[config.mk]
export PLATFORM = asap7
export DESIGN_NAME = mem_req_queue_flat
export DESIGN_NICKNAME = d
export VERILOG_FILES = /design/src/rtl/mem_req_queue_pkg.sv /design/src/rtl/mem_req_if.sv /design/src/rtl/mem_req_queue_fifo.sv /design/src/rtl/mem_req_queue.sv /design/src/flat_wrapper.sv
export SDC_FILE = /design/constraint.sdc
export NUM_CORES = 1
export LEC_CHECK = 0
export ABC_AREA = 0
export BUFFER_PORTS_ARGS = -buffer_cell BUFx2_ASAP7_75t_R
export CAP_MARGIN = 30
export CORE_MARGIN = 3
export CORE_UTILIZATION = 32
export CORNER = TC
export CTS_CLUSTER_SIZE = 30
export DETAILED_ROUTE_END_ITERATION = 16
export HOLD_SLACK_MARGIN = 15.0
export PLACE_DENSITY_LB_ADDON = 0.3
export RECOVER_POWER = 50
export SLEW_MARGIN = 10
export SYNTH_ARGS = -nofsm -noshare
export SYNTH_HDL_FRONTEND = slang
export SYNTH_SLANG_ARGS = --single-unit
[constraint.sdc]
# times in ps, capacitances in fF
create_clock -name clk -period 702 [get_ports clk]
set_input_delay 35.1 -clock clk [delete_from_list [all_inputs] [get_ports clk]]
set_output_delay 35.1 -clock clk [all_outputs]
set_load 1 [all_outputs]
[src/rtl/mem_req_queue_pkg.sv]
// Shared types for the memory request queue: FSM states, request direction
// constants and the default FIFO entry layout.
package mem_req_pkg;

  localparam int DEF_WIDTH      = 16;
  localparam int DEF_ADDR_WIDTH = 4;

  localparam logic WR = 1'b1;
  localparam logic RD = 1'b0;

  typedef enum logic [1:0] {
    IDLE,
    ISSUE,
    RD_WAIT
  } state_t;

  typedef struct packed {
    logic                      wr_rd;
    logic [DEF_ADDR_WIDTH-1:0] addr;
    logic [DEF_WIDTH-1:0]      wr_data;
  } req_t;

endpackage

[src/rtl/mem_req_if.sv]
// Producer, memory and response signals of the request queue, bundled with
// a slave view (the queue) and a master view (producer plus memory side).
interface mem_req_if #(
  parameter int WIDTH      = 16,
  parameter int ADDR_WIDTH = 4,
  parameter int Q_DEPTH    = 4
);
  localparam int CW = $clog2(Q_DEPTH) + 1;

  // Valid/ready: a transfer happens on a rising edge where valid and ready are
  // both 1; once valid is raised its payload holds until that edge.
  logic                  req_valid_i;
  logic                  req_ready_o;
  logic                  req_wr_rd_i;
  logic [ADDR_WIDTH-1:0] req_addr_i;
  logic [WIDTH-1:0]      req_wr_data_i;

  logic                  mem_valid_o;
  logic                  mem_ready_i;
  logic                  mem_wr_rd_o;
  logic [ADDR_WIDTH-1:0] mem_addr_o;
  logic [WIDTH-1:0]      mem_wr_data_o;
  logic [WIDTH-1:0]      mem_rd_data_i;

  logic                  rsp_valid_o;
  logic [ADDR_WIDTH-1:0] rsp_addr_o;
  logic [WIDTH-1:0]      rsp_data_o;
  logic [CW-1:0]         count_o;

  modport slave (
    input  req_valid_i, req_wr_rd_i, req_addr_i, req_wr_data_i,
    input  mem_ready_i, mem_rd_data_i,
    output req_ready_o, mem_valid_o, mem_wr_rd_o, mem_addr_o, mem_wr_data_o,
    output rsp_valid_o, rsp_addr_o, rsp_data_o, count_o
  );

  modport master (
    output req_valid_i, req_wr_rd_i, req_addr_i, req_wr_data_i,
    output mem_ready_i, mem_rd_data_i,
    input  req_ready_o, mem_valid_o, mem_wr_rd_o, mem_addr_o, mem_wr_data_o,
    input  rsp_valid_o, rsp_addr_o, rsp_data_o, count_o
  );

endinterface

[src/rtl/mem_req_queue_fifo.sv]
// In-order request FIFO with occupancy count; head entry is read
// combinationally, pushes are refused while full even if a pop coincides.
module mem_req_fifo
  import mem_req_pkg::*;
#(
  parameter type entry_t = req_t,
  parameter int  DEPTH   = 4
) (
  input  logic                   clk,
  input  logic                   rst,
  input  logic                   push,
  input  entry_t                 din,
  input  logic                   pop,
  output entry_t                 head,
  output logic [$clog2(DEPTH):0] count,
  output logic                   full,
  output logic                   empty
);
  localparam int PW = $clog2(DEPTH);
  localparam int CW = PW + 1;

  entry_t        mem [DEPTH];
  logic [PW-1:0] wr_ptr;
  logic [PW-1:0] rd_ptr;
  logic          do_push;
  logic          do_pop;

  assign full    = (count == CW'(DEPTH));
  assign empty   = (count == '0);
  assign do_push = push && !full;
  assign do_pop  = pop && !empty;
  assign head    = mem[rd_ptr];

  // DEPTH is a power of two, so pointer overflow is the modulo wrap.
  always_ff @(posedge clk or negedge rst) begin
    if (!rst) begin
      wr_ptr <= '0;
      rd_ptr <= '0;
      count  <= '0;
    end else begin
      if (do_push) wr_ptr <= wr_ptr + 1'b1;
      if (do_pop)  rd_ptr <= rd_ptr + 1'b1;
      if (do_push && !do_pop)      count <= count + CW'(1);
      else if (do_pop && !do_push) count <= count - CW'(1);
    end
  end

  always_ff @(posedge clk) begin
    if (do_push) mem[wr_ptr] <= din;
  end

endmodule

[src/rtl/mem_req_queue.sv]
// Request queue in front of the mem block: buffers producer requests, issues
// them in order and returns read data as a one-cycle response pulse.
// Optional MEM_REQ_QUEUE_STATS_EN adds saturating write/read pop counters.
module mem_req_queue
  import mem_req_pkg::*;
#(
  parameter int WIDTH      = 16,
  parameter int ADDR_WIDTH = 4,
  parameter int Q_DEPTH    = 4
) (
  input  logic        clk,
  input  logic        rst,
  mem_req_if.slave    bus,
  output state_t      fsm_state
`ifdef MEM_REQ_QUEUE_STATS_EN
  ,
  output logic [15:0] wr_cnt_o,
  output logic [15:0] rd_cnt_o
`endif
);
  localparam int CW = $clog2(Q_DEPTH) + 1;

  // Same layout as req_t, sized to this instance's widths.
  typedef struct packed {
    logic                  wr_rd;
    logic [ADDR_WIDTH-1:0] addr;
    logic [WIDTH-1:0]      wr_data;
  } entry_t;

  entry_t                din;
  entry_t                head;
  logic [CW-1:0]         count;
  logic                  full;
  logic                  empty;
  logic                  push_fire;
  logic                  mem_fire;
  logic                  mem_valid;
  logic                  rd_pop;
  state_t                state_q;
  state_t                state_d;
  logic                  rsp_valid_q;
  logic [ADDR_WIDTH-1:0] rsp_addr_q;
  logic [WIDTH-1:0]      rsp_data_q;

  assign din.wr_rd   = bus.req_wr_rd_i;
  assign din.addr    = bus.req_addr_i;
  assign din.wr_data = bus.req_wr_data_i;
  assign push_fire   = bus.req_valid_i && !full;
  assign mem_fire    = mem_valid && bus.mem_ready_i;

  mem_req_fifo #(
    .entry_t (entry_t),
    .DEPTH   (Q_DEPTH)
  ) u_fifo (
    .clk   (clk),
    .rst   (rst),
    .push  (bus.req_valid_i),
    .din   (din),
    .pop   (mem_fire),
    .head  (head),
    .count (count),
    .full  (full),
    .empty (empty)
  );

  always_ff @(posedge clk or negedge rst) begin
    if (!rst) state_q <= IDLE;
    else      state_q <= state_d;
  end

  always_comb begin
    state_d   = state_q;
    mem_valid = 1'b0;
    rd_pop    = 1'b0;
    case (state_q)
      IDLE: begin
        if (!empty) state_d = ISSUE;
      end
      ISSUE: begin
        mem_valid = 1'b1;
        if (bus.mem_ready_i) begin
          if (head.wr_rd == RD) begin
            rd_pop  = 1'b1;
            state_d = RD_WAIT;
          end else if (count > CW'(1) || push_fire) begin
            state_d = ISSUE;
          end else begin
            state_d = IDLE;
          end
        end
      end
      RD_WAIT: begin
        state_d = empty ? IDLE : ISSUE;
      end
      default: state_d = IDLE;
    endcase
  end

  // Read data is valid during RD_WAIT; it is registered into the response.
  always_ff @(posedge clk or negedge rst) begin
    if (!rst) begin
      rsp_valid_q <= 1'b0;
      rsp_addr_q  <= '0;
      rsp_data_q  <= '0;
    end else begin
      rsp_valid_q <= (state_q == RD_WAIT);
      if (rd_pop)              rsp_addr_q <= head.addr;
      if (state_q == RD_WAIT)  rsp_data_q <= bus.mem_rd_data_i;
    end
  end

  assign bus.req_ready_o   = !full;
  assign bus.count_o       = count;
  assign bus.mem_valid_o   = mem_valid;
  assign bus.mem_wr_rd_o   = mem_valid ? head.wr_rd : 1'b0;
  assign bus.mem_addr_o    = mem_valid ? head.addr : '0;
  assign bus.mem_wr_data_o = (mem_valid && head.wr_rd == WR) ? head.wr_data : '0;
  assign bus.rsp_valid_o   = rsp_valid_q;
  assign bus.rsp_addr_o    = rsp_addr_q;
  assign bus.rsp_data_o    = rsp_data_q;
  assign fsm_state         = state_q;

`ifdef MEM_REQ_QUEUE_STATS_EN
  always_ff @(posedge clk or negedge rst) begin
    if (!rst) begin
      wr_cnt_o <= '0;
      rd_cnt_o <= '0;
    end else if (mem_fire) begin
      if (head.wr_rd == WR) begin
        if (wr_cnt_o != 16'hFFFF) wr_cnt_o <= wr_cnt_o + 16'd1;
      end else begin
        if (rd_cnt_o != 16'hFFFF) rd_cnt_o <= rd_cnt_o + 16'd1;
      end
    end
  end
`endif

endmodule

[src/flat_wrapper.sv]
// flat-port wrapper written by rule: the top's interface ports become plain ports
module mem_req_queue_flat import mem_req_pkg::*;
#(
  parameter int WIDTH      = 16,
  parameter int ADDR_WIDTH = 4,
  parameter int Q_DEPTH    = 4
)
  (clk, rst, fsm_state, bus_req_valid_i, bus_req_wr_rd_i, bus_req_addr_i, bus_req_wr_data_i, bus_mem_ready_i, bus_mem_rd_data_i, bus_req_ready_o, bus_mem_valid_o, bus_mem_wr_rd_o, bus_mem_addr_o, bus_mem_wr_data_o, bus_rsp_valid_o, bus_rsp_addr_o, bus_rsp_data_o, bus_count_o);
  mem_req_if #(.WIDTH(WIDTH), .ADDR_WIDTH(ADDR_WIDTH), .Q_DEPTH(Q_DEPTH)) bus_i ();
  input  logic clk;
  input  logic rst;
  output state_t fsm_state;
  input wire logic [$bits(bus_i.req_valid_i)-1:0] bus_req_valid_i;
  input wire logic [$bits(bus_i.req_wr_rd_i)-1:0] bus_req_wr_rd_i;
  input wire logic [$bits(bus_i.req_addr_i)-1:0] bus_req_addr_i;
  input wire logic [$bits(bus_i.req_wr_data_i)-1:0] bus_req_wr_data_i;
  input wire logic [$bits(bus_i.mem_ready_i)-1:0] bus_mem_ready_i;
  input wire logic [$bits(bus_i.mem_rd_data_i)-1:0] bus_mem_rd_data_i;
  output wire logic [$bits(bus_i.req_ready_o)-1:0] bus_req_ready_o;
  output wire logic [$bits(bus_i.mem_valid_o)-1:0] bus_mem_valid_o;
  output wire logic [$bits(bus_i.mem_wr_rd_o)-1:0] bus_mem_wr_rd_o;
  output wire logic [$bits(bus_i.mem_addr_o)-1:0] bus_mem_addr_o;
  output wire logic [$bits(bus_i.mem_wr_data_o)-1:0] bus_mem_wr_data_o;
  output wire logic [$bits(bus_i.rsp_valid_o)-1:0] bus_rsp_valid_o;
  output wire logic [$bits(bus_i.rsp_addr_o)-1:0] bus_rsp_addr_o;
  output wire logic [$bits(bus_i.rsp_data_o)-1:0] bus_rsp_data_o;
  output wire logic [$bits(bus_i.count_o)-1:0] bus_count_o;
  assign bus_i.req_valid_i = bus_req_valid_i;
  assign bus_i.req_wr_rd_i = bus_req_wr_rd_i;
  assign bus_i.req_addr_i = bus_req_addr_i;
  assign bus_i.req_wr_data_i = bus_req_wr_data_i;
  assign bus_i.mem_ready_i = bus_mem_ready_i;
  assign bus_i.mem_rd_data_i = bus_mem_rd_data_i;
  assign bus_req_ready_o = bus_i.req_ready_o;
  assign bus_mem_valid_o = bus_i.mem_valid_o;
  assign bus_mem_wr_rd_o = bus_i.mem_wr_rd_o;
  assign bus_mem_addr_o = bus_i.mem_addr_o;
  assign bus_mem_wr_data_o = bus_i.mem_wr_data_o;
  assign bus_rsp_valid_o = bus_i.rsp_valid_o;
  assign bus_rsp_addr_o = bus_i.rsp_addr_o;
  assign bus_rsp_data_o = bus_i.rsp_data_o;
  assign bus_count_o = bus_i.count_o;
  mem_req_queue #(.WIDTH(WIDTH), .ADDR_WIDTH(ADDR_WIDTH), .Q_DEPTH(Q_DEPTH)) u_core (.clk(clk), .rst(rst), .bus(bus_i), .fsm_state(fsm_state));
endmodule
==> results of run 1 <==
## flip-flops by register name (all words and copies together) (netlist names)
name,count
u_core.bus.rsp_addr_o,4
u_core.bus.rsp_data_o,16
u_core.bus.rsp_valid_o,1
u_core.fsm_state,2
u_core.u_fifo.count,3
u_core.u_fifo.mem,84
u_core.u_fifo.rd_ptr,2
u_core.u_fifo.wr_ptr,2
## per-stage QoR
step                 util  setup WS [ps]  instance area (um^2)  hold slack (ps)  std cells
floorplan               -            444                  82.9             13.9        656
global placement    0.349            251                  87.0             59.8        813
detailed placement  0.349            248                  87.0             59.9        813
CTS                 0.398            159                  99.4             16.7        945
global route        0.398            132                  99.3             16.5        945
finish              0.398            164                  99.3             20.0        945
## cells in the final DEF, fill, tap and decap left out, types with 4 or more instances in the layout
| master | synthesis | layout |
|---|---|---|
| AND3x1_ASAP7_75t_R | 83 | 83 |
| AO21x1_ASAP7_75t_R | 22 | 22 |
| AO21x2_ASAP7_75t_R | 78 | 78 |
| BUFx10_ASAP7_75t_R | 0 | 19 |
| BUFx2_ASAP7_75t_R | 14 | 191 |
| BUFx4f_ASAP7_75t_R | 4 | 4 |
| DFFASRHQNx1_ASAP7_75t_R | 30 | 30 |
| DFFHQNx1_ASAP7_75t_R | 84 | 84 |
| INVx1_ASAP7_75t_R | 113 | 114 |
| INVx3_ASAP7_75t_R | 0 | 4 |
| NAND2x1_ASAP7_75t_R | 42 | 44 |
| NOR2x1_ASAP7_75t_R | 16 | 16 |
| OA211x2_ASAP7_75t_R | 44 | 44 |
| OA21x2_ASAP7_75t_R | 28 | 28 |
| OR5x1_ASAP7_75t_R | 4 | 4 |
| TIEHIx1_ASAP7_75t_R | 1 | 30 |
| XNOR2x2_ASAP7_75t_R | 7 | 7 |
## worst max-delay path, stage by stage (launching register included)
cell,delay (ps)
DFFASRHQNx1_ASAP7_75t_R,122
INVx1_ASAP7_75t_R,98
OA211x2_ASAP7_75t_R,87
OA21x2_ASAP7_75t_R,53
OA21x2_ASAP7_75t_R,32
BUFx2_ASAP7_75t_R,20
## metal layers
layer | global-route usage | vias to the layer above | wire length (um) | share of wire
M3 | 0.0898 | 214 | 885 | 0.46
M7 | 0 | - | 0 | 0
M6 | 0 | 0 | 0 | 0
M5 | 0.0166 | 2 | 86 | 0.045
M4 | 0.0182 | 61 | 156 | 0.082
M1 | - | 2410 | - | -
M2 | 0.104 | 3166 | 784 | 0.41
## cell type report
class | count | area (um^2)
timing repair buffer | 191 | 14.0
clock buffer | 26 | 4.59
sequential | 114 | 35.9
fill | 1320 | 150
clock inverter | 6 | 0.496
multi-input combinational | 347 | 34.6
tap | 116 | 3.38
tie | 30 | 1.31
inverter | 115 | 5.04
## power by group
| part | internal (uW) | switching (uW) | leakage, uW |
|---|---|---|---|
| registers | 355 | 55.4 | 0.0244 |
| clock network | 134 | 83.0 | 0.00720 |
| logic | 281 | 254 | 0.0489 |
| total | 769 | 392 | 0.0805 |
## kinds of logic (layout without fill, tap and decap cells)
kind of cell,count (synthesis),after routing,synth area share
flops,114,114,0.439
xor+xnor,7,7,0.0138
simple gates,164,164,0.185
buf+inv,165,338,0.135
other cells,1,30,0.000536
compound gates,176,176,0.226
## worst min path at each step
stage	from	end	slack [ps]	cells after the start
after floorplan	rst	u_core.bus.rsp_addr_o[0]	14	0
after global placement	bus_mem_rd_data_i[7]	u_core.bus.rsp_data_o[7]	60	2
after detailed placement	bus_mem_rd_data_i[11]	u_core.bus.rsp_data_o[11]	60	2
after CTS	bus_req_valid_i	u_core.u_fifo.wr_ptr[0]	17	4
after global routing	bus_req_valid_i	u_core.u_fifo.wr_ptr[0]	16	4
final	bus_req_valid_i	u_core.u_fifo.wr_ptr[0]	20	4
==> results.txt, run 1 <==
----------------------------------------------------
[Run status]
  Result of the run ... completed

[Worst setup path]
  Kind of end point of the critical path ... output pin
  Classification of the worst setup path ... reg -> out
  Worst reg2reg setup slack ... between 200 and 300 ps
  WP data required ... 667 ps
  Startpoint of the worst setup timing path ... u_core.u_fifo.rd_ptr[1]
  Startpoint type of the worst setup path ... register
  Count of cells along the worst register-to-register path ... 5
  Worst R2R Start ... u_core.u_fifo.count[0]
  End of the worst register-to-register path ... u_core.u_fifo.mem[1][11]
  Endpoint of the most critical setup path ... bus_mem_wr_data_o[10]
  Worst-path fanout max ... 23
  Crit path DAT ... just over 500 ps

[Timing]
  Final worst-path cycle share ... 0.766
  Unrepaired setup endpoints after global routing ... false
  Sum of negative setup slack ... 0 ps
  Shortest clock period the worst path allows after layout ... ~540 ps
  Number of failing setup endpoints in the final timing report ... 0
  Number of pins with negative max-slew slack in the final report ... 0
  Final hold violations ... 0
  Worst max-slew margin expressed relative to the limit ... 0.372
  Final clock skew ... about 4.8 ps
  Slew at the pin closest to its max-slew limit ... approximately 200 ps
  Highest Clock Rate ... approximately 1900 MHz

[Logic synthesis]
  Biggest area consumer among synthesized cells ... DFFHQNx1_ASAP7_75t_R
  Post-Synthesis Cells ... roughly 630
  Count of unique library cells instantiated by Yosys ... 32
  Top cell type's share of synthesized area ... 0.300
  Commonest register cell after synthesis ... DFFHQNx1_ASAP7_75t_R
  Synth Warn # ... 1
  Post-synthesis async set-or-reset flop share ... 0.263
  Cell types with the highest counts after synthesis ... INVx1_ASAP7_75t_R (113), DFFHQNx1_ASAP7_75t_R (84), AND3x1_ASAP7_75t_R (83)
  Cell area after synthesis ... 81.6 um^2
  Synthesized flop and latch total ... 114
  Most area-consuming cells after synthesis ... DFFHQNx1_ASAP7_75t_R (30%), DFFASRHQNx1_ASAP7_75t_R (14%), AO21x2_ASAP7_75t_R (9.8%)
  Sequential cell area fraction in the yosys report ... 0.439
  Average cell area after synthesis ... approximately 0.13 um^2
  Cell with the most instances after synthesis ... INVx1_ASAP7_75t_R

[Clock tree]
  Total clock buffers created by CTS ... 17
  Reg clk slew, reported paths ... approximately 13 ps
  H-Tree Level Count ... 4
  Insertion delay to the later sink of the worst-skew pair ... 81 ps
  Count of instances resized after the clock tree is built ... 0
  Setup bufs post-CTS ... 0
  Root buffer cell ... BUFx4_ASAP7_75t_R
  Number of buffers inserted for hold repair after clock tree synthesis ... 100
  TritonCTS clock tree ... built
  Number of buffers on the longest clock path ... 2
  Number of clock sinks seen by CTS ... about 110

[Final layout]
  Final Net Count ... 857
  Proportion of layout cells with a drive suffix above 1 ... 0.470
  Area growth from synthesis to final layout ... 21.6%
  Antenna cell count ... 0

[Drt]
  Per-cell via count in the routed design ... a little over 6
  Initial detailed-routing violation count ... around 120
  WL/cell ... about 2 um
  Final Routed Wirelength ... around 1.9 mm
  DRC violation count after routing ... 0
  Number of iterations in the first detailed-routing pass ... 4
  Number of vias after detailed routing ... ~5900
  Antenna Violating Nets Remaining ... 0

[Place]
  Routability congestion estimate from global placement ... 0.515
  Number of port buffers ... between 80 and 90
  Detailed placer's ending HPWL ... 1.24 mm

[Floorplanning]
  Die H ... between 20 and 25 um
  Ports ... 90
  Starting utilization of the core area ... 0.327
  Count of standard-cell rows ... 58
  Die area ... ~480 um^2
  Core Region ... ~250 um^2
  X dimension of the die ... approximately 22 um

[Global route]
  Total routing usage reported by global routing ... 0.0468
  First-pass GRT wire length ... 2.88 mm
  Largest net degree at the start of global routing ... 87
  Via count of the first global-routing pass ... 5383
  Grt ovf ... 0

[Power]
  Peak ir drop on the vdd network ... 0.00456 V
  Power density relative to cell area ... between 10000 and 15000 nW/um^2
  Static leakage ... 0.0805 uW
  Final Total Pwr ... 1160 uW

[Job]
  Number of max-cap violations ... 0

[Min path]
  Path type of the worst min-delay path ... in -> reg

----------------------------------------------------
Note: power is estimated with default switching activity, not from simulation.
==> inputs of run 2 (changes only) <==
clock period = 495 ps   (was 702 ps; I/O delays follow)
==> run 2 against run 1 <==
  * The run now ends with max-slew violations unresolved
  * Total power increased by 44%
  * Routed wire length is 3.2% higher
  * Combinational power up 45%
  * Clock-buffer cell count unchanged
  * Clock power rose by 50%
  * Global-route usage is 0.22 points higher
  * Die area stayed put
  * Via count grew 3.5%
  * Setup slack worse by 99 ps
  * First-iteration DRC count shrank 17%
  * Critical endpoint is now u_core.u_fifo.mem[2][19]
  * Largest power group unchanged
==> results.txt, run 2 (same netlist as run 1, synthesis figures left out) <==
----------------------------------------------------
[Drt]
  Final Routed Wirelength ... 1.97 mm (+3.2%)
  DRC violation count after routing ... 0 (unchanged)
  Number of iterations in the first detailed-routing pass ... 4 (unchanged)
  WL/cell ... 2.01 um (-0.70%)
  Number of vias after detailed routing ... 6058 (+3.5%)
  Antenna Violating Nets Remaining ... 0 (unchanged)
  M3 wire length ... 944 um (+6.7%)
  Per-cell via count in the routed design ... 6.17 (-0.40%)
  Sum of routed wire segments on M2 ... 789 um (+0.64%)
  Initial detailed-routing violation count ... 103 (-17%)
  M4 routed wirelength ... 160 um (+2.6%)

[Worst setup path]
  Cell family with most CP delay ... simple AND/OR/NAND/NOR gates
  Startpoint type of the worst setup path ... register
  Crit path DAT ... 497 ps (-6 ps)
  Delay of the slowest cell on the worst path ... 170 ps (+48 ps)
  CP Cell Sequence ... INVx1 -> NAND2x1 -> AO21x2
  Count of buffering cells on the critical path with inverters included ... 1 (-1)
  Kind of end point of the critical path ... register
  Classification of the worst setup path ... reg -> reg
  Worst-path fanout max ... 44 (+91%)
  Worst path slowest cell ... NAND2x1_ASAP7_75t_R
  WP data required ... 562 ps (-105 ps)

[Min path]
  Path type of the worst min-delay path ... in -> reg

[Global route]
  Via count of the first global-routing pass ... 5622 (+4.4%)
  Total routing usage reported by global routing ... 0.0490 (+0.00217)
  Largest net degree at the start of global routing ... 57 (-34%)
  Grt ovf ... 0 (unchanged)
  First-pass GRT wire length ... 3.02 mm (+4.7%)

[Place]
  Detailed placer's ending HPWL ... 1.28 mm (+3.4%)
  Number of port buffers ... 89 (unchanged)
  Inst Count DP ... 817 (+0.49%)
  Routability congestion estimate from global placement ... 0.521 (+1.2%)

[Timing]
  Worst max-slew margin expressed relative to the limit ... -0.110 (-0.482)
  Shortest clock period the worst path allows after layout ... between 400 and 500 ps
  Worst hold-check slack ... 17.9 ps (-2.14 ps)
  Sum of negative setup slack ... 0 ps (unchanged)
  Final worst-path cycle share ... 0.868
  Highest Clock Rate ... roughly 2300 MHz
  Slew at the pin closest to its max-slew limit ... 355 ps (+154 ps)
  Unrepaired setup endpoints after global routing ... false
  Final hold violations ... 0 (unchanged)
  Final clock skew ... 4.73 ps (-0.0193 ps)
  Number of failing setup endpoints in the final timing report ... 0 (unchanged)
  Number of pins with negative max-slew slack in the final report ... 45 (+45)

[Clock tree]
  Reg clk slew, reported paths ... 14 ps (about the same)
  Total clock buffers created by CTS ... 17 (unchanged)
  Count of instances resized after the clock tree is built ... 0 (unchanged)
  Insertion delay to the later sink of the worst-skew pair ... 82 ps (about the same)
  Setup bufs post-CTS ... 0 (unchanged)
  Number of buffers inserted for hold repair after clock tree synthesis ... 128 (+28%)
  H-Tree Level Count ... 4 (unchanged)
  Number of clock sinks seen by CTS ... 114 (unchanged)
  Root buffer cell ... BUFx4_ASAP7_75t_R
  TritonCTS clock tree ... built
  Number of buffers on the longest clock path ... 2 (unchanged)

[Floorplanning]
  Die area ... 483 um^2 (unchanged)
  Count of standard-cell rows ... 58 (unchanged)
  X dimension of the die ... 22.0 um (unchanged)
  Starting utilization of the core area ... 0.327 (unchanged)
  Core Region ... 249 um^2 (unchanged)
  Ports ... 90 (unchanged)
  Die H ... 22.0 um (unchanged)

[Final layout]
  Most flops, register ... u_core.u_fifo.mem
  Final Non-Filler Cells ... 982 (+3.9%)
  Leading cell type in the layout, fill and taps excluded ... BUFx2_ASAP7_75t_R
  Antenna cell count ... 0 (unchanged)
  Final Net Count ... 894 (+4.3%)
  Most frequent cells in the layout ... BUFx2_ASAP7_75t_R (225), INVx1_ASAP7_75t_R (115), DFFHQNx1_ASAP7_75t_R (84)
  Filler cells ... 1269 (-3.9%)
  Proportion of layout cells with a drive suffix above 1 ... 0.491 (+0.0203)
  Largest register FFs ... 84 (unchanged)
  Utilization after layout ... 0.410 (+0.0119)
  Area growth from synthesis to final layout ... 25.2%

[Power]
  Static leakage ... 0.0839 uW (+4.3%)
  Peak ir drop on the vdd network ... 0.00538 V (+18%)
  Power density relative to cell area ... 16400 nW/um^2 (+40%)

[Job]
  Number of max-cap violations ... 0 (unchanged)

[Run status]
  Violations in the final reports ... max-slew violations
  Result of the run ... finished with violations

----------------------------------------------------
[run 2: cell types whose count changed in the layout (fill, tap and decap cells not counted), sizes merged]
cell,delta
BUF,+37
[run 2: metrics by stage]
step | setup WS [ps] | cell area, um^2 | power, uW
after floorplan | 247 | 82.9 | 1250
after global placement | 170 | 87.3 | 1320
after detailed placement | 164 | 87.3 | 1320
after CTS | 74.7 | 102 | 1690
after global routing | 38.5 | 102 | 1750
final | 65.5 | 102 | 1680
[run 2: final timing paths]
check,start,end,slack (ps),cells after the start
worst max-delay path,u_core.u_fifo.wr_ptr[1],u_core.u_fifo.mem[2][19],66,3
worst min-delay path,bus_req_wr_data_i[8],u_core.u_fifo.mem[2][8],18,5
worst max register to register,u_core.u_fifo.wr_ptr[1],u_core.u_fifo.mem[2][19],66,3
worst min register to register,u_core.u_fifo.mem[1][12],u_core.u_fifo.mem[1][12],66,2
max in group asynchronous,rst,u_core.u_fifo.wr_ptr[0],429,5
min in group asynchronous,rst,u_core.bus.rsp_data_o[5],25,5
[run 2: report_power, final]
| group | switching, uW | internal (uW) |
|---|---|---|
| Combinational | 368 | 406 |
| Sequential | 74.3 | 503 |
| Clock | 115 | 210 |
| Total | 557 | 1120 |
[run 2: layout make-up]
| class | count | area [um^2] | share of cell area |
|---|---|---|---|
| clock inverter | 6 | 0.437 | 0.00428 |
| tap | 116 | 3.38 | 0.0331 |
| sequential | 114 | 35.9 | 0.351 |
| clock buffer | 26 | 5.00 | 0.0489 |
| tie | 30 | 1.31 | 0.0128 |
| inverter | 115 | 5.03 | 0.0492 |
| multi-input combinational | 347 | 34.5 | 0.337 |
| timing repair buffer | 228 | 16.7 | 0.163 |
[run 2: metal layers]
metal / up-vias / GRT usage / part of all wire
M1: 2484 / - / -
M2: 3277 / 0.105 / 0.40
M3: 229 / 0.0962 / 0.48
M4: 66 / 0.0195 / 0.081
M5: 2 / 0.0176 / 0.040
M6: 0 / 0 / 0
M7: - / 0 / 0
[run 2: worst min-delay path, cell delays in order]
cell and delay (ps):
BUFx2_ASAP7_75t_R 15, BUFx2_ASAP7_75t_R 17, BUFx2_ASAP7_75t_R 21, AND3x1_ASAP7_75t_R 17
AO21x2_ASAP7_75t_R 19
==> inputs of run 3 (changes only) <==
CORE_UTILIZATION = 25   (was 32)
==> run 3 against run 2 <==
  * The flow still finishes with violations (max-slew violations)
  * Global-route usage fell by 0.58 points
  * Register-to-register slack got worse by 14 ps
  * Via count rose by 2.6%
  * Clock-buffer cell count fell by 6
  * Setup slack got worse by 14 ps
  * Sequential share of layout area fell by 0.63 points
  * First-iteration DRC count rose by 46%
  * Clock power fell by 5%
  * Routed wire length rose by 6.0%
  * Critical path type unchanged
  * Largest power group unchanged
==> results.txt, run 3 (same netlist as run 1, synthesis figures left out) <==
----------------------------------------------------
[Drt]
  Sum of routed wire segments on M2 ... 935 um (+19%)
  WL/cell ... 2.06 um (+2.3%)
  Per-cell via count in the routed design ... 6.11 (-0.99%)
  M4 routed wirelength ... 181 um (+13%)
  Number of vias after detailed routing ... 6218 (+2.6%)
  Initial detailed-routing violation count ... 150 (+46%)
  Number of iterations in the first detailed-routing pass ... 3 (-1)
  Final Routed Wirelength ... 2.09 mm (+6.0%)
  Antenna Violating Nets Remaining ... 0 (unchanged)
  Topmost layer with routed signal wires ... M5
  M3 wire length ... 904 um (-4.2%)
  DRC violation count after routing ... 0 (unchanged)

[Floorplanning]
  Starting utilization of the core area ... 0.254 (-0.0732)
  Core Region ... 321 um^2 (+29%)
  Ports ... 90 (unchanged)
  X dimension of the die ... 24.1 um (+9.5%)
  Die area ... 579 um^2 (+20%)
  Count of standard-cell rows ... 66 (+14%)
  Die H ... 24.1 um (+9.5%)

[Timing]
  Highest Clock Rate ... 2260 MHz (-3.1%)
  Final clock skew ... 4.65 ps (-0.0853 ps)
  Number of failing setup endpoints in the final timing report ... 0 (unchanged)
  Unrepaired setup endpoints after global routing ... false
  Sum of negative setup slack ... 0 ps (unchanged)
  Shortest clock period the worst path allows after layout ... 443 ps (+13.7 ps)
  Number of pins with negative max-slew slack in the final report ... 45 (unchanged)
  Worst max-slew margin expressed relative to the limit ... -0.110 (about the same)
  Final hold violations ... 0 (unchanged)
  Slew at the pin closest to its max-slew limit ... 355 ps (-0.0338 ps)
  Final worst-path cycle share ... 0.895 (+0.0276)

[Global route]
  Grt ovf ... 0 (unchanged)
  Total routing usage reported by global routing ... 0.0432 (-0.00576)
  Via count of the first global-routing pass ... 5632 (+0.18%)
  Largest net degree at the start of global routing ... 52 (-8.8%)
  First-pass GRT wire length ... 3.16 mm (+4.7%)

[Clock tree]
  TritonCTS clock tree ... built
  Insertion delay to the later sink of the worst-skew pair ... 83 ps (about the same)
  Total clock buffers created by CTS ... 17 (unchanged)
  Reg clk slew, reported paths ... 15 ps (about the same)
  Number of buffers on the longest clock path ... 2 (unchanged)
  H-Tree Level Count ... 4 (unchanged)
  Root buffer cell ... BUFx4_ASAP7_75t_R
  Number of clock sinks seen by CTS ... 114 (unchanged)
  Setup bufs post-CTS ... 0 (unchanged)

[Power]
  Final Total Pwr ... 1670 uW (-0.39%)
  Switching power as a share of total power ... 0.348 (+0.0155)
  Sequential cell fraction of total power ... 0.346 (+0.002)
  Peak ir drop on the vdd network ... 0.00294 V (-45%)
  Int Power ... 1090 uW (-2.7%)
  Static leakage ... 0.0854 uW (+1.8%)
  Switch Pwr ... 581 uW (+4.3%)
  Power density relative to cell area ... 16000 nW/um^2 (-2.2%)
  Clock network power share ... 0.186 (-0.008)
  Comb power frac ... 0.468 (+0.006)

[Place]
  Detailed placer's ending HPWL ... 1.31 mm (+2.4%)
  Inst Count DP ... 833 (+2.0%)
  Number of port buffers ... 89 (unchanged)
  Routability congestion estimate from global placement ... 0.517 (-0.71%)

[Worst setup path]
  Crit path DAT ... 511 ps (+14 ps)
  Kind of end point of the critical path ... register
  Cell family with most CP delay ... simple AND/OR/NAND/NOR gates
  Worst path slowest cell ... NAND2x1_ASAP7_75t_R
  Worst reg2reg setup slack ... 52 ps (-14 ps)
  Worst-path fanout max ... 44 (unchanged)
  CP Cell Sequence ... INVx1 -> NAND2x1 -> AO21x2
  Count of buffering cells on the critical path with inverters included ... 1 (unchanged)
  Classification of the worst setup path ... reg -> reg
  WP data required ... 562 ps (about the same)
  Startpoint type of the worst setup path ... register
  Delay of the slowest cell on the worst path ... 181 ps (+11 ps)

[Final layout]
  Proportion of layout cells with a drive suffix above 1 ... 0.505 (+0.0138)
  Leading cell type in the layout, fill and taps excluded ... BUFx2_ASAP7_75t_R
  Largest register FFs ... 84 (unchanged)
  Antenna cell count ... 0 (unchanged)
  Most frequent cells in the layout ... BUFx2_ASAP7_75t_R (243), INVx1_ASAP7_75t_R (114), DFFHQNx1_ASAP7_75t_R (84)
  Area growth from synthesis to final layout ... 27.5%
  Utilization after layout ... 0.324 (-0.0859)
  Final Net Count ... 914 (+2.2%)
  Final Non-Filler Cells ... 1018 (+3.7%)
  Most flops, register ... u_core.u_fifo.mem

[Run status]
  Violations in the final reports ... max-slew violations
  Result of the run ... finished with violations

[Min path]
  Path type of the worst min-delay path ... in -> reg

[Job]
  Number of max-cap violations ... 0 (unchanged)

----------------------------------------------------
==> run 3: cell types whose count changed in the layout (fill, tap and decap cells not counted), sizes merged <==
cell and delta:
BUF +14, INV +5, CKINVDC +1
==> run 3: metrics by stage <==
stage / hold slack [ps] / setup WS [ps] / instance area, um^2
6_report: 19.6 / 51.8 / 104
5_1_grt: 15.4 / 27.8 / 104
4_1_cts: 15.4 / 15.2 / 104
3_5_place_dp: 50.1 / 106 / 87.8
3_3_place_gp: 49.9 / 110 / 87.8
2_1_floorplan: 3.59 / 247 / 82.9
==> run 3: final cells by class <==
| class | count | area, um^2 |
|---|---|---|
| Clock inverter | 12 | 1.34 |
| Tap cell | 132 | 3.85 |
| Clock buffer | 20 | 3.98 |
| Fill cell | 1539 | 217 |
| Multi-Input combinational cell | 347 | 34.6 |
| Tie cell | 30 | 1.31 |
| Timing Repair Buffer | 248 | 18.2 |
| Sequential cell | 114 | 35.9 |
| Inverter | 115 | 5.04 |
==> run 3: worst paths after layout <==
check,startpoint,to,cells past startpoint
worst max-delay path,u_core.u_fifo.wr_ptr[1],u_core.u_fifo.mem[3][19],3
worst min-delay path,bus_req_wr_rd_i,u_core.u_fifo.mem[1][20],5
worst max register to register,u_core.u_fifo.wr_ptr[1],u_core.u_fifo.mem[3][19],3
worst min register to register,u_core.u_fifo.mem[1][12],u_core.u_fifo.mem[1][12],2
max in group asynchronous,rst,u_core.u_fifo.rd_ptr[1],5
min in group asynchronous,rst,u_core.bus.rsp_data_o[14],5
==> run 3: power groups by stage <==
stage,Clock (uW),Combinational (uW),Sequential [uW]
floorplan,0,680,574
global placement,0,743,587
detailed placement,0,742,587
CTS,316,793,579
global route,325,834,585
finish,311,782,577
==> run 3: worst reg2reg max path: cells and delay by family (launching register included) <==
family,cells,stage delay (ps)
buf+inv,1,125
compound gates,1,54
simple gates,1,190
flops,1,59
==> run 3: repair_timing <==
action                                 in CTS  in global routing
endpoints found under the hold margin     136                  5
gates resized for setup                     0                  1
hold buffers                              151                  2
setup endpoints to repair                   0                 16
==> run 3: routing by layer <==
| metal | track usage | up-vias |
|---|---|---|
| M1 | - | 2524 |
| M2 | 0.103 | 3360 |
| M3 | 0.0764 | 288 |
| M4 | 0.0187 | 46 |
| M5 | 0.0130 | 0 |
| M6 | 0 | 0 |
| M7 | 0 | - |
